### config.mk
export PLATFORM = ihp-sg13g2
export DESIGN_NAME = instruction_fetcher
export DESIGN_NICKNAME = d
export VERILOG_FILES = /design/src/rtl/instruction_fetcher.sv
export SDC_FILE = /design/constraint.sdc
export NUM_CORES = 1
export LEC_CHECK = 0
export BUFFER_PORTS_ARGS = -buffer_cell sg13g2_buf_1
export CORE_UTILIZATION = 45
export DETAILED_ROUTE_END_ITERATION = 10
export GPL_ROUTABILITY_DRIVEN = 1
export MAX_ROUTING_LAYER = Metal4
export PLACE_DENSITY = 0.73
export REMOVE_ABC_BUFFERS = 1
export SLEW_MARGIN = 20
export SYNTH_ARGS = -nofsm -noshare
export SYNTH_HDL_FRONTEND = slang
export SYNTH_SLANG_ARGS = --single-unit
### constraint.sdc
create_clock -name clk -period 4.6 [get_ports clk]
set_input_delay 1.38 -clock clk [delete_from_list [all_inputs] [get_ports clk]]
set_output_delay 1.38 -clock clk [all_outputs]
set_load 0.01 [all_outputs]
### src/rtl/instruction_fetcher.sv
// rtl/instruction_fetcher.sv - single-outstanding fetch stage feeding predictor and instruction queue
// Optional macro FETCH_BRANCH_PRED_EN: BRANCH taken decision follows pred_jump (else static not-taken).
module instruction_fetcher #(
  parameter logic [31:0] RESET_PC = 32'h0,
  parameter int          ADDR_W   = 32,
  parameter int          INST_W   = 32
) (
  input  logic              clk,
  input  logic              rst_in,
  input  logic              rdy_in,
  output logic              ic_req_valid,
  input  logic              ic_req_ready,
  output logic [ADDR_W-1:0] ic_req_addr,
  input  logic              ic_rsp_valid,
  input  logic [INST_W-1:0] ic_rsp_inst,
  output logic [ADDR_W-1:0] pred_addr,
  input  logic              pred_jump,
  input  logic              iq_full,
  output logic              iq_valid,
  output logic [INST_W-1:0] iq_inst,
  output logic [ADDR_W-1:0] iq_pc,
  output logic              iq_pred_jump,
  input  logic              rob_flush,
  input  logic [ADDR_W-1:0] rob_redirect_pc
);

  localparam logic [1:0] S_IDLE = 2'd0;
  localparam logic [1:0] S_WAIT = 2'd1;
  localparam logic [1:0] S_HOLD = 2'd2;
  localparam logic [1:0] S_DROP = 2'd3;

  localparam logic [6:0] OP_JAL    = 7'b1101111;
  localparam logic [6:0] OP_BRANCH = 7'b1100011;

  logic [1:0]        r_state;
  logic [ADDR_W-1:0] r_pc;
  logic [ADDR_W-1:0] r_next_pc;
  logic [INST_W-1:0] r_iq_inst;
  logic [ADDR_W-1:0] r_iq_pc;
  logic              r_iq_pred;

  logic              w_accept;
  logic              w_live;
  logic              w_push;
  logic              w_br_taken;
  logic              w_taken;
  logic [6:0]        w_opcode;
  logic [ADDR_W-1:0] w_imm_j;
  logic [ADDR_W-1:0] w_imm_b;
  logic [ADDR_W-1:0] w_next_pc;

  assign w_opcode = ic_rsp_inst[6:0];
  assign w_imm_j  = ADDR_W'($signed({ic_rsp_inst[31], ic_rsp_inst[19:12], ic_rsp_inst[20],
                                     ic_rsp_inst[30:21], 1'b0}));
  assign w_imm_b  = ADDR_W'($signed({ic_rsp_inst[31], ic_rsp_inst[7], ic_rsp_inst[30:25],
                                     ic_rsp_inst[11:8], 1'b0}));

`ifdef FETCH_BRANCH_PRED_EN
  assign w_br_taken = pred_jump;
`else
  // pred_jump is deliberately ignored in the static not-taken build
  assign w_br_taken = 1'b0 & pred_jump;
`endif

  always_comb begin
    w_taken   = 1'b0;
    w_next_pc = r_pc + ADDR_W'(4);
    if (w_opcode == OP_JAL) begin
      w_taken   = 1'b1;
      w_next_pc = r_pc + w_imm_j;
    end else if (w_opcode == OP_BRANCH && w_br_taken) begin
      w_taken   = 1'b1;
      w_next_pc = r_pc + w_imm_b;
    end
  end

  assign ic_req_valid = rst_in && (r_state == S_IDLE);
  assign ic_req_addr  = r_pc;
  assign pred_addr    = r_pc;
  assign w_accept     = rdy_in && ic_req_valid && ic_req_ready;

  // Response is forwarded combinationally in its arrival cycle; HOLD replays the latched copy
  assign w_live   = rdy_in && !rob_flush && (r_state == S_WAIT) && ic_rsp_valid;
  assign w_push   = rdy_in && !rob_flush && !iq_full &&
                    (((r_state == S_WAIT) && ic_rsp_valid) || (r_state == S_HOLD));
  assign iq_valid     = w_push;
  assign iq_inst      = w_live ? ic_rsp_inst : r_iq_inst;
  assign iq_pc        = w_live ? r_pc        : r_iq_pc;
  assign iq_pred_jump = w_live ? w_taken     : r_iq_pred;

  always_ff @(posedge clk or negedge rst_in) begin
    if (!rst_in) begin
      r_state   <= S_IDLE;
      r_pc      <= ADDR_W'(RESET_PC);
      r_next_pc <= '0;
      r_iq_inst <= '0;
      r_iq_pc   <= '0;
      r_iq_pred <= 1'b0;
    end else if (rdy_in) begin
      if (rob_flush) begin
        r_pc <= rob_redirect_pc;
        case (r_state)
          S_IDLE:  r_state <= w_accept ? S_DROP : S_IDLE;
          S_WAIT:  r_state <= ic_rsp_valid ? S_IDLE : S_DROP;
          S_HOLD:  r_state <= S_IDLE;
          default: r_state <= S_DROP;
        endcase
      end else begin
        case (r_state)
          S_IDLE: begin
            if (w_accept) r_state <= S_WAIT;
          end
          S_WAIT: begin
            if (ic_rsp_valid) begin
              r_iq_inst <= ic_rsp_inst;
              r_iq_pc   <= r_pc;
              r_iq_pred <= w_taken;
              r_next_pc <= w_next_pc;
              if (!iq_full) begin
                r_pc    <= w_next_pc;
                r_state <= S_IDLE;
              end else begin
                r_state <= S_HOLD;
              end
            end
          end
          S_HOLD: begin
            if (!iq_full) begin
              r_pc    <= r_next_pc;
              r_state <= S_IDLE;
            end
          end
          default: begin
            if (ic_rsp_valid) r_state <= S_IDLE;
          end
        endcase
      end
    end
  end

endmodule

=== Word level (Yosys, flattened, before mapping) ===
Cells that the tools add are included.

* Eq/ne operators: 7
* Bitwise operators: 1
* Reductions and logical operators: 18
* Multiplexer cells: 20
* $add $sub $neg: 2

{| class="wikitable"
|+ Operator list
! kind !! number
|-
| 32-bit two-way mux || 7
|-
| 32-bit case mux with 2 select lines || 1
|-
| 32-bit by 3-bit adder with 32-bit output, second input constant || 1
|-
| 32-bit adder || 1
|-
| 2-bit two-way mux || 8
|-
| 3-bit inequality test, second input constant || 4
|-
| 2-bit case mux with 3 select lines || 2
|-
| 5-bit AND reduction || 2
|-
| 1-bit logical AND || 9
|-
| 7-bit equality test, second input constant || 1
|-
| 4-bit AND reduction || 1
|-
| 4-bit nonzero test || 1
|-
| 3-bit nonzero test || 1
|-
| 2-bit by 1-bit equality test with 1-bit output, second input constant || 1
|-
| 2-bit equality test, second input constant || 1
|-
| 1-bit logical NOT || 2
|-
| 2-bit logical NOT || 1
|-
| 1-bit two-way mux || 2
|-
| 1-bit logical OR || 1
|-
| 1-bit inverter || 1
|}

* Input port bits: 72
* Register bits after elaboration: 131

=== Longest topological paths before layout ===
Gate-level depths: netlist of the first run.

* Depth in word-level cells: 7
* Mapped depth: 12

=== Worst setup path after synthesis of the first run ===
No wires, ideal clock.

* Path type: input port to output port
* From: input port rob_flush
* To: output port iq_inst[26]
* Slack: 0.859 ns
* Arrival time: 2.361 ns
* Stages: 8
* Required time: 3.220 ns
* Cell sequence: buf_1 > nor2_1 > nand3_1 > buf_1 > buf_1 > buf_1 > buf_1 > o21ai_1

* Longest elaborated chain between the ends: 5

{| class="wikitable"
|+ Ends and longest elaborated chain
! what !! RTL line !! text
|-
| start, declared || 23 || <nowiki>input logic rob_flush,</nowiki>
|-
| 1-bit logical NOT || 83 || <nowiki>assign w_live = rdy_in && !rob_flush && (r_state == S_WAIT) && ic_rsp_valid;</nowiki>
|-
| 1-bit logical AND (3 in series) || 83 ||
|-
| 32-bit two-way mux || 87 || <nowiki>assign iq_inst = w_live ? ic_rsp_inst : r_iq_inst;</nowiki>
|-
| end, declared || 20 || <nowiki>output logic [INST_W-1:0] iq_inst,</nowiki>
|}

No other way between the ends.

=== Worst setup path in the final report of the first run ===
* From: input port ic_rsp_valid
* To: output port iq_inst[2]

* Longest elaborated chain between the ends: 2

{| class="wikitable"
|+ Ends and longest elaborated chain
! what !! RTL line !! text
|-
| start, declared || 14 || <nowiki>input logic ic_rsp_valid,</nowiki>
|-
| 1-bit logical AND || 83 ||
|-
| 32-bit two-way mux || 87 ||
|}

No other way between the ends.

==> flow_summary_export.csv, run 1 <==
group,metric,value,unit
outcome,outcome,"finished, violations left",
outcome,violations,"max-fanout violations",
yosys,synth_ff_type,"dfrbpq_1",
clocking,cts_inserted_buffers,49,
global_route,grt_pass1_wl,57.5,mm
layout,final_layout_size_suffix_gt1_share,5.07,%
pwr,comb_power_share,28.1,%
routing,wl_metal4,1.83,mm
floorplan,die_area,49200,µm²
sta,period_needed,4.14,ns
layout,final_core_util,52.6,%
sta,worst_slew_pin_slew,0.554,ns
min_path,holdPathStages,2,
sta,slew_headroom,77.9,%
global_route,grt_overflow,0,
placement,place.gp.congestion,0.685,
routing,first_pass_iters,4,
sta,setup_viol,0,
clocking,cts_sinks,130,
layout,final_cell_mix,"321 x buf_1, 130 x dfrbpq_1, 108 x o21ai_1",
sta,finalCritPeriodShare,90.1,%
yosys,ys_ff_latch,130,
clocking,postCtsSetupBuffers,0,
global_route,first_global_vias,8301,
floorplan,die_h,222,µm
sta,skew,0.0122,ns
routing,wire_per_inst,29.7,µm
setup_path,start_kind,"input port",
global_route,grt_use_total,14.1,%
sta,timing.final.ws_setup,0.455,ns
floorplan,initial_core_util,45.5,%
sta,rsz0062_at_grt,"no",
routing,routed_via_density,6.51,
setup_path,crit_path_end_kind,"output pin",
placement,dp.cells,1230,
clocking,worstSkewPairLatency,0.38,ns
setup_path,crit_type,"input port to output pin",
clocking,clockRootBuffer,"buf_8",
sta,final_hold_viol_count,0,
setup_path,reg2reg_slack,2.13,ns
yosys,synth_area_per_cell,15.1,µm²
routing,top_layer,"Metal4",
routing,drc,0,
layout,synthToLayoutAreaGrowth,15.5,%
routing,ant_nets,0,
layout,antennaDiodeCount,0,
placement,dpl.hpwl,30.0,mm
sta,holdWs,0.284,ns
floorplan,rows,49,
floorplan,ioPinCount,203,
yosys,synth-seq-area-share,40.5,%
clocking,htree_levels,5,
setup_path,crit_arrival,2.76,ns
layout,finalNetCount,1353,
pwr,switchingPower,0.00151,W
routing,metal3_wirelength,17.2,mm
routing,via_count,8340,
layout,stdcell_count,1281,
clocking,cts_buffer_depth,3,
clocking,clk_pin_slew,0.02,ns
yosys,synth_cell_type_count,38,
yosys,syn_area,15700,µm²
setup_path,reg2reg_from,"ic_req_addr[7]$_DFFE_PN0P_",
routing,dr.first_iter.drc_count,647,
yosys,syn_inst,1043,
pwr,power.density,294,nW/µm²
min_path,worstHoldEndpoint,"r_next_pc[31]$_DFFE_PN0P_",
pwr,cellInternalPower,0.00383,W
global_route,grt_start_max_net_pins,17,
floorplan,n_tap_cell,0,
placement,port_buffers,201,
clocking,hold_buffers,0,
pwr,p_leak,1130,nW
floorplan,die_w,222,µm
run,max-cap-violations,0,
setup_path,r2r_end,"ic_req_addr[28]$_DFFE_PN0P_",
placement,place_ws,0.415,ns
pwr,power_frac_seq,44.6,%
sta,clock.fmax,241,MHz
yosys,yosysWarnings,1,
setup_path,cp.required,3.22,ns
setup_path,critPathMaxFanout,8,
pwr,clkPwrFrac,27.3,%
sta,drv_fanout,1,
min_path,worstHoldStart,"r_next_pc[31]$_DFFE_PN0P_",
global_route,antenna_found_initial,0,
floorplan,fp.coreArea,34500,µm²
min_path,hold_path.class,"flip-flop to flip-flop",
pwr,swShare,28.2,%
routing,finalWirelength,38.0,mm
layout,layout_commonest_cell,"buf_1",
pwr,vdd_drop_max,0.00523,V
routing,drt-metal2-wl,19.0,mm
sta,slew_viol_final,0,
clocking,cts_resized,0,
setup_path,rr_worst_depth,11,
clocking,cts_tree,"built",
## layer usage
metal | up-vias | track usage (%)
Metal1 | 4179 | -
Metal5 | - | -
Metal4 | 0 | 0.179
Metal2 | 3902 | 24.9
Metal3 | 259 | 16.4
## kinds of logic (layout without fill, tap and decap cells)
kind of cell	after synthesis	in the layout	share of synthesized area, %
simple gates	402	402	22.9
compound gates	232	232	15.5
buf+inv	180	418	10.6
flops	130	130	40.5
mux	57	57	6.60
xor+xnor	42	42	3.88
## cells in the mapped netlist (all sizes together), types with 8 or more instances
cell type  count  area share, %
buf          136            9.1
dfrbpq       130             41
o21ai        108            6.2
nand2        103            4.8
nor2          88            4.1
mux2          57            6.6
nor3          52            3.0
inv           44            1.5
a21oi         40            2.3
a221oi        37            3.4
xnor2         31            2.9
and2          28            1.6
nand3         27            1.6
a22oi         26            1.8
a21o          21            1.7
and3          15            1.2
nand4         15            1.0
nor4          14            1.2
nand2b        13           0.75
or2           13           0.79
xor2          11            1.0
and4           8           0.74
or4            8           0.74
## state kept, by name (all words and copies together), names as in the netlist
signal,cells
ic_req_addr,32
r_iq_inst,32
r_iq_pc,31
r_iq_pred,1
r_next_pc,32
r_state,2
## worst max-delay path: stages
cell     delay, ns
buf_1         0.07
inv_1         0.05
nor2_1        0.13
nand3_1       0.41
buf_1         0.23
buf_1         0.20
mux2_1        0.19
buf_1         0.11
## power by group through the flow
| stage | sequential (W) | clock (W) | combinational (W) |
|---|---|---|---|
| finish | 0.00238 | 0.00146 | 0.00150 |
| global route | 0.00241 | 0.00153 | 0.00167 |
| CTS | 0.00238 | 0.00147 | 0.00151 |
| detailed placement | 0.00239 | 0 | 0.00150 |
| global placement | 0.00238 | 0 | 0.00147 |
| floorplan | 0.00245 | 0 | 0.000828 |
## through the flow
| stage | cell area, µm² | total power [W] | TNS [ns] |
|---|---|---|---|
| after floorplan | 14300 | 0.00328 | -173.74 |
| after global routing | 18100 | 0.00561 | 0 |
| after CTS | 18100 | 0.00536 | 0 |
| final | 18100 | 0.00534 | 0 |
| after global placement | 16600 | 0.00385 | 0 |
| after detailed placement | 16600 | 0.00389 | 0 |
## worst max-delay path by stage
| stage | end | start |
|---|---|---|
| floorplan | iq_inst[13] | ic_rsp_valid |
| global placement | iq_inst[4] | rdy_in |
| detailed placement | iq_inst[2] | rdy_in |
| CTS | iq_inst[2] | rdy_in |
| global route | iq_inst[2] | rdy_in |
| finish | iq_inst[2] | ic_rsp_valid |
## final cells by class
cell class              instances  area (µm²)
clock inverters                 2        10.9
flip-flops and latches        130        6370
inverters                      44         240
fillers                      1979       16300
clock buffers                  49        1500
multi-input cells             733        7670
repair buffers                323        2350
Note: power is estimated with default switching activity, not from simulation.
==> inputs of run 2 (changes only) <==
--- a/config.mk
+++ b/config.mk
@@ -5,12 +5,15 @@
 export SDC_FILE = /design/constraint.sdc
 export NUM_CORES = 1
 export LEC_CHECK = 0
+export ABC_AREA = 1
+export ABC_CLOCK_PERIOD_IN_PS = 4600
 export BUFFER_PORTS_ARGS = -buffer_cell sg13g2_buf_1
 export CORE_UTILIZATION = 45
+export CTS_CLUSTER_SIZE = 8
 export DETAILED_ROUTE_END_ITERATION = 10
 export GPL_ROUTABILITY_DRIVEN = 1
 export MAX_ROUTING_LAYER = Metal4
-export PLACE_DENSITY = 0.73
+export PLACE_DENSITY = 0.74
 export REMOVE_ABC_BUFFERS = 1
 export SLEW_MARGIN = 20
 export SYNTH_ARGS = -nofsm -noshare
==> flow_summary_export.csv, run 2 <==
group,metric,value,unit
outcome,outcome,"finished, violations left",
outcome,violations,"max-fanout violations",
global_route,grt_util_metal4,0.119,%
setup_path,reg2reg_from,"ic_req_addr[2]$_DFFE_PN0P_",
routing,routed_via_density,5.72,
sta,drv_fanout,1,
setup_path,cp.required,3.22,ns
yosys,synth_top_area_share,45.3,%
yosys,synth_most_common_cell,"nand2_1",
pwr,total_power,0.00564,W
yosys,syn_inst,1016,
global_route,grt_start_max_net_pins,17,
sta,worst_slew_pin_slew,0.373,ns
floorplan,die_h,212,µm
setup_path,crit_path_end_kind,"output pin",
sta,period_needed,4.07,ns
sta,slew_viol_final,0,
pwr,comb_power_share,30.3,%
setup_path,start_kind,"input port",
setup_path,r2r_end,"ic_req_addr[30]$_DFFE_PN0P_",
yosys,synthTopCellsByArea,"dfrbpq_1 45%, nand2_1 9.6%, a21oi_1 7.7%",
clocking,clk_pin_slew,0.02,ns
sta,skew,0.00381,ns
sta,clock.fmax,246,MHz
clocking,postCtsSetupBuffers,0,
layout,final_layout_size_suffix_gt1_share,8.07,%
pwr,cellInternalPower,0.00396,W
floorplan,initial_core_util,45.9,%
floorplan,fp.coreArea,30600,µm²
layout,final_cell_mix,"284 x buf_1, 185 x nand2_1, 130 x dfrbpq_1",
setup_path,path_buf_inv,6,
setup_path,slowest_stage,"nor3_1",
routing,finalWirelength,31.9,mm
run,max-cap-violations,0,
pwr,power.density,329,nW/µm²
pwr,power_frac_seq,44.0,%
layout,finalNetCount,1348,
yosys,synth_ff_type,"dfrbpq_1",
setup_path,critPathTopFamily,"buffers and inverters",
global_route,grt_pass1_wl,50.0,mm
clocking,cts_inserted_buffers,49,
sta,final_hold_viol_count,0,
setup_path,crit_type,"input port to output pin",
routing,first_pass_iters,4,
setup_path,critPathMaxFanout,8,
pwr,swShare,29.7,%
pwr,p_leak,943,nW
layout,synthToLayoutAreaGrowth,22.0,%
min_path,worstHoldEndpoint,"r_iq_pc[24]$_DFFE_PN0P_",
min_path,hold_path.class,"flip-flop to flip-flop",
clocking,cts_tree,"built",
sta,rsz0062_at_grt,"no",
clocking,htree_levels,5,
min_path,holdPathStages,2,
global_route,grt.metal3_usage,15.1,%
placement,port_buffers,201,
clocking,clockRootBuffer,"buf_8",
layout,final_core_util,55.9,%
clocking,cts_resized,0,
setup_path,crit_chain,"buf_1 -> inv_1 -> nand2_1 -> nor3_1 -> buf_8 -> buf_2 -> buf_2 -> mux2_1 -> buf_1",
yosys,ys_top_cells_by_count,"185 x nand2_1, 130 x dfrbpq_1, 120 x a21oi_1",
yosys,synth_cell_type_count,23,
yosys,yosysTopAreaCell,"dfrbpq_1",
routing,via_count,7296,
yosys,yosysWarnings,1,
routing,wire_per_inst,25.0,µm
clocking,cts_sinks,130,
floorplan,rows,46,
yosys,ys_ff_latch,130,
pwr,switchingPower,0.00168,W
floorplan,die_w,212,µm
yosys,synth-seq-area-share,45.3,%
min_path,worstHoldStart,"r_iq_pc[24]$_DFFE_PN0P_",
floorplan,ioPinCount,203,
setup_path,crit_arrival,2.69,ns
floorplan,die_area,44800,µm²
pwr,clkPwrFrac,25.7,%
clocking,worstSkewPairLatency,0.37,ns
placement,dpl.hpwl,25.5,mm
clocking,hold_buffers,0,
global_route,use_metal2,23.9,%
routing,dr.first_iter.drc_count,430,
sta,setup_viol,0,
global_route,grt-busiest-layer,"Metal2",
global_route,antenna_found_initial,0,
routing,ant_nets,0,
setup_path,reg2reg_slack,1.39,ns
pwr,vdd_drop_max,0.00747,V
routing,drc,0,
setup_path,rr_worst_depth,45,
global_route,first_global_vias,7585,
yosys,synth_area_per_cell,13.8,µm²
floorplan,n_tap_cell,0,
layout,antennaDiodeCount,0,
global_route,grt_use_total,13.2,%
setup_path,max_stage_delay,0.27,ns
layout,layout_commonest_cell,"buf_1",
placement,place.gp.congestion,0.665,
sta,finalCritPeriodShare,88.4,%
yosys,syn_area,14000,µm²
global_route,grt_overflow,0,
sta,slew_headroom,85.1,%
clocking,cts_buffer_depth,3,
[run 2: cell count changes in the layout (fill, tap and decap cells not counted), sizes merged, moves of 13 or more]
cell,previous run,this run
mux2,57,43
xnor2,31,10
nand4,15,2
and2,28,0
nor3,52,6
buf,372,340
a221oi,37,0
and3,15,0
a22oi,26,3
nand2,103,196
inv,46,125
nand3,27,50
or2,13,0
a21oi,40,120
[run 2: cells by family after synthesis]
kind of cell,synth area share (%)
AND/OR/NAND/NOR,20.6
XOR/XNOR,2.17
flip-flops,45.3
multiplexers,5.55
AO/OA/AOI/OAI,17.1
buffers and inverters,9.23
[run 2: worst max path at each step]
stage	startpoint	end	slack [ns]	cells past startpoint
finish	rob_flush	iq_inst[25]	0.53	9
global route	ic_rsp_inst[21]	ic_req_addr[28]$_DFFE_PN0P_	0.15	34
CTS	rob_flush	iq_inst[25]	0.48	9
detailed placement	ic_rsp_inst[21]	ic_req_addr[28]$_DFFE_PN0P_	0.23	34
global placement	ic_rsp_inst[21]	ic_req_addr[28]$_DFFE_PN0P_	0.30	34
floorplan	rob_flush	iq_inst[12]	-4.31	4
[run 2: metrics by stage]
step / hold WS (ns) / cells / setup WS (ns) / area [µm²] / setup TNS [ns]
finish: 0.298 / 1276 / 0.534 / 17100 / 0
global route: 0.313 / 1276 / 0.153 / 17100 / 0
floorplan: 0.277 / 934 / -4.31 / 13500 / -578.70
global placement: 0.289 / 1225 / 0.302 / 15600 / 0
detailed placement: 0.292 / 1225 / 0.235 / 15600 / 0
CTS: 0.299 / 1276 / 0.476 / 17100 / 0
[run 2: metal layers]
metal	wire length [µm]	up-vias
Metal1	-	3897
Metal2	17100	3292
Metal3	14200	107
Metal4	635	0
Metal5	0	-
[run 2: power groups by stage]
stage               logic (W)  registers, W  clock network (W)
global route          0.00193       0.00253            0.00152
detailed placement    0.00171       0.00250                  0
global placement      0.00167       0.00248                  0
floorplan             0.00108       0.00251                  0
finish                0.00171       0.00248            0.00145
CTS                   0.00172       0.00249            0.00146
[run 2: worst register-to-register path, delay by kind of cell, from the launching register on]
family,cells,stage delay [ns]
buffers and inverters,12,0.54
AND/OR/NAND/NOR,31,2.03
flip-flops,1,0.24
AO/OA/AOI/OAI,2,0.24
[run 2: layout make-up]
type	count	area, µm²
fillers	1746	13500
inverters	123	700
flip-flops and latches	130	6370
clock buffers	49	1500
repair buffers	291	2170
multi-input cells	681	6380
clock inverters	2	10.9
==> inputs of run 3 (changes only) <==
--- a/config.mk
+++ b/config.mk
@@ -13,7 +13,7 @@
 export DETAILED_ROUTE_END_ITERATION = 10
 export GPL_ROUTABILITY_DRIVEN = 1
 export MAX_ROUTING_LAYER = Metal4
-export PLACE_DENSITY = 0.74
+export PLACE_DENSITY = 0.69
 export REMOVE_ABC_BUFFERS = 1
 export SLEW_MARGIN = 20
 export SYNTH_ARGS = -nofsm -noshare
==> flow_summary_export.csv, run 3 (same netlist as run 2, synthesis figures left out) <==
group,metric,value,unit
outcome,outcome,"finished, violations left",
outcome,violations,"max-fanout violations",
floorplan,fp.coreArea,30600,µm²
sta,final_hold_viol_count,0,
layout,final_core_util,55.8,%
pwr,clkPwrFrac,25.8,%
sta,drv_fanout,1,
sta,period_needed,4.19,ns
routing,first_pass_iters,5,
clocking,cts_sinks,130,
sta,finalCritPeriodShare,91.0,%
floorplan,die_h,212,µm
clocking,cts_inserted_buffers,49,
clocking,htree_levels,5,
pwr,swShare,29.8,%
pwr,cellInternalPower,0.00396,W
sta,skew,0.00683,ns
clocking,cts_resized,0,
routing,drc,0,
routing,routed_via_density,5.78,
routing,finalWirelength,32.0,mm
min_path,hold_path.class,"flip-flop to flip-flop",
global_route,grt_start_max_net_pins,17,
placement,port_buffers,201,
clocking,cts_buffer_depth,3,
layout,synthToLayoutAreaGrowth,21.6,%
setup_path,reg2reg_slack,1.35,ns
layout,stdcell_count,1275,
floorplan,n_tap_cell,0,
placement,dpl.hpwl,25.4,mm
pwr,switchingPower,0.00168,W
setup_path,critPathCapture,"iq_pc[14]",
sta,slew_headroom,86.0,%
global_route,antenna_found_initial,0,
sta,setup_viol,0,
pwr,vdd_drop_max,0.00418,V
layout,finalNetCount,1347,
run,max-cap-violations,0,
placement,place.gp.congestion,0.665,
setup_path,critPathMaxFanout,8,
sta,clock.fmax,239,MHz
routing,wire_per_inst,25.1,µm
sta,fin_tns_setup,0,ns
setup_path,crit_arrival,2.81,ns
routing,via_count,7366,
pwr,comb_power_share,30.1,%
sta,timing.final.ws_setup,0.413,ns
clocking,cts_tree,"built",
sta,slew_viol_final,0,
layout,fillers,1755,
floorplan,initial_core_util,45.9,%
setup_path,cp.required,3.22,ns
setup_path,crit_type,"input port to output pin",
pwr,p_leak,941,nW
setup_path,crit_path_end_kind,"output pin",
floorplan,ioPinCount,203,
pwr,total_power,0.00564,W
layout,final_layout_size_suffix_gt1_share,7.84,%
clocking,clockRootBuffer,"buf_8",
layout,antennaDiodeCount,0,
layout,final_cell_mix,"286 x buf_1, 185 x nand2_1, 130 x dfrbpq_1",
setup_path,reg2reg_from,"ic_req_addr[1]$_DFFE_PN0P_",
global_route,grt_use_total,13.2,%
clocking,worstSkewPairLatency,0.37,ns
placement,dp.cells,1224,
routing,ant_nets,0,
floorplan,die_w,212,µm
floorplan,die_area,44800,µm²
setup_path,cp-startpoint,"rob_flush",
pwr,power.density,330,nW/µm²
sta,rsz0062_at_grt,"no",
clocking,postCtsSetupBuffers,0,
floorplan,rows,46,
clocking,hold_buffers,0,
sta,worst_slew_pin_slew,0.351,ns
global_route,grt_overflow,0,
global_route,first_global_vias,7673,
setup_path,r2r_end,"ic_req_addr[28]$_DFFE_PN0P_",
setup_path,rr_worst_depth,33,
global_route,grt_pass1_wl,49.9,mm
layout,layout_commonest_cell,"buf_1",
setup_path,start_kind,"input port",
placement,place_ws,0.180,ns
clocking,clk_pin_slew,0.03,ns
routing,dr.first_iter.drc_count,344,
pwr,power_frac_seq,44.1,%
run 3: cell count changes in the layout (fill, tap and decap cells not counted), sizes merged:
cell  before  now
buf      340  339
run 3: how the worst min path moves through the flow:
| stage | startpoint | endpoint | slack, ns | depth (start not counted) |
|---|---|---|---|---|
| after floorplan | r_next_pc[4]$_DFFE_PN0P_ | r_next_pc[4]$_DFFE_PN0P_ | 0.28 | 2 |
| after global placement | r_iq_pc[20]$_DFFE_PN0P_ | r_iq_pc[20]$_DFFE_PN0P_ | 0.29 | 2 |
| after detailed placement | r_iq_pc[14]$_DFFE_PN0P_ | r_iq_pc[14]$_DFFE_PN0P_ | 0.29 | 2 |
| after CTS | r_iq_inst[12]$_DFFE_PN0P_ | r_iq_inst[12]$_DFFE_PN0P_ | 0.30 | 2 |
| after global routing | r_iq_inst[18]$_DFFE_PN0P_ | r_iq_inst[18]$_DFFE_PN0P_ | 0.31 | 2 |
| final | r_iq_pc[24]$_DFFE_PN0P_ | r_iq_pc[24]$_DFFE_PN0P_ | 0.30 | 2 |
run 3: power by group through the flow:
stage                     Combinational, W  Clock [W]  Sequential (W)
final                              0.00170    0.00146         0.00249
after global routing               0.00192    0.00153         0.00253
after CTS                          0.00172    0.00147         0.00249
after detailed placement           0.00170          0         0.00250
after global placement             0.00167          0         0.00248
after floorplan                    0.00108          0         0.00251
run 3: routing by layer:
layer / wire length (µm) / vias up / share of wire, % / track usage [%]
Metal1: - / 3893 / - / -
Metal2: 16700 / 3327 / 52 / 23.3
Metal3: 14600 / 146 / 46 / 15.6
Metal4: 760 / 0 / 2.4 / 0.158
Metal5: 0 / - / 0 / -
run 3: worst max-delay path, cell delays in order:
cell and delay, ns:
buf_1 0.10, inv_1 0.14, nand2_1 0.10, nor3_1 0.17
buf_1 0.22, buf_1 0.22, buf_1 0.20, nor2_1 0.06
a21oi_1 0.08, buf_1 0.13
run 3: area by class of cell:
cell class	instances	area, µm²	area share, %
Inverter	123	700	4.10
Clock buffer	49	1500	8.81
Clock inverter	2	10.9	0.0637
Timing Repair Buffer	290	2110	12.4
Multi-Input combinational cell	681	6380	37.4
Sequential cell	130	6370	37.3
run 3: stage by stage:
step	area, µm²	hold slack [ns]
floorplan	13500	0.277
global placement	15600	0.289
detailed placement	15600	0.293
CTS	17100	0.300
global route	17100	0.312
finish	17100	0.298
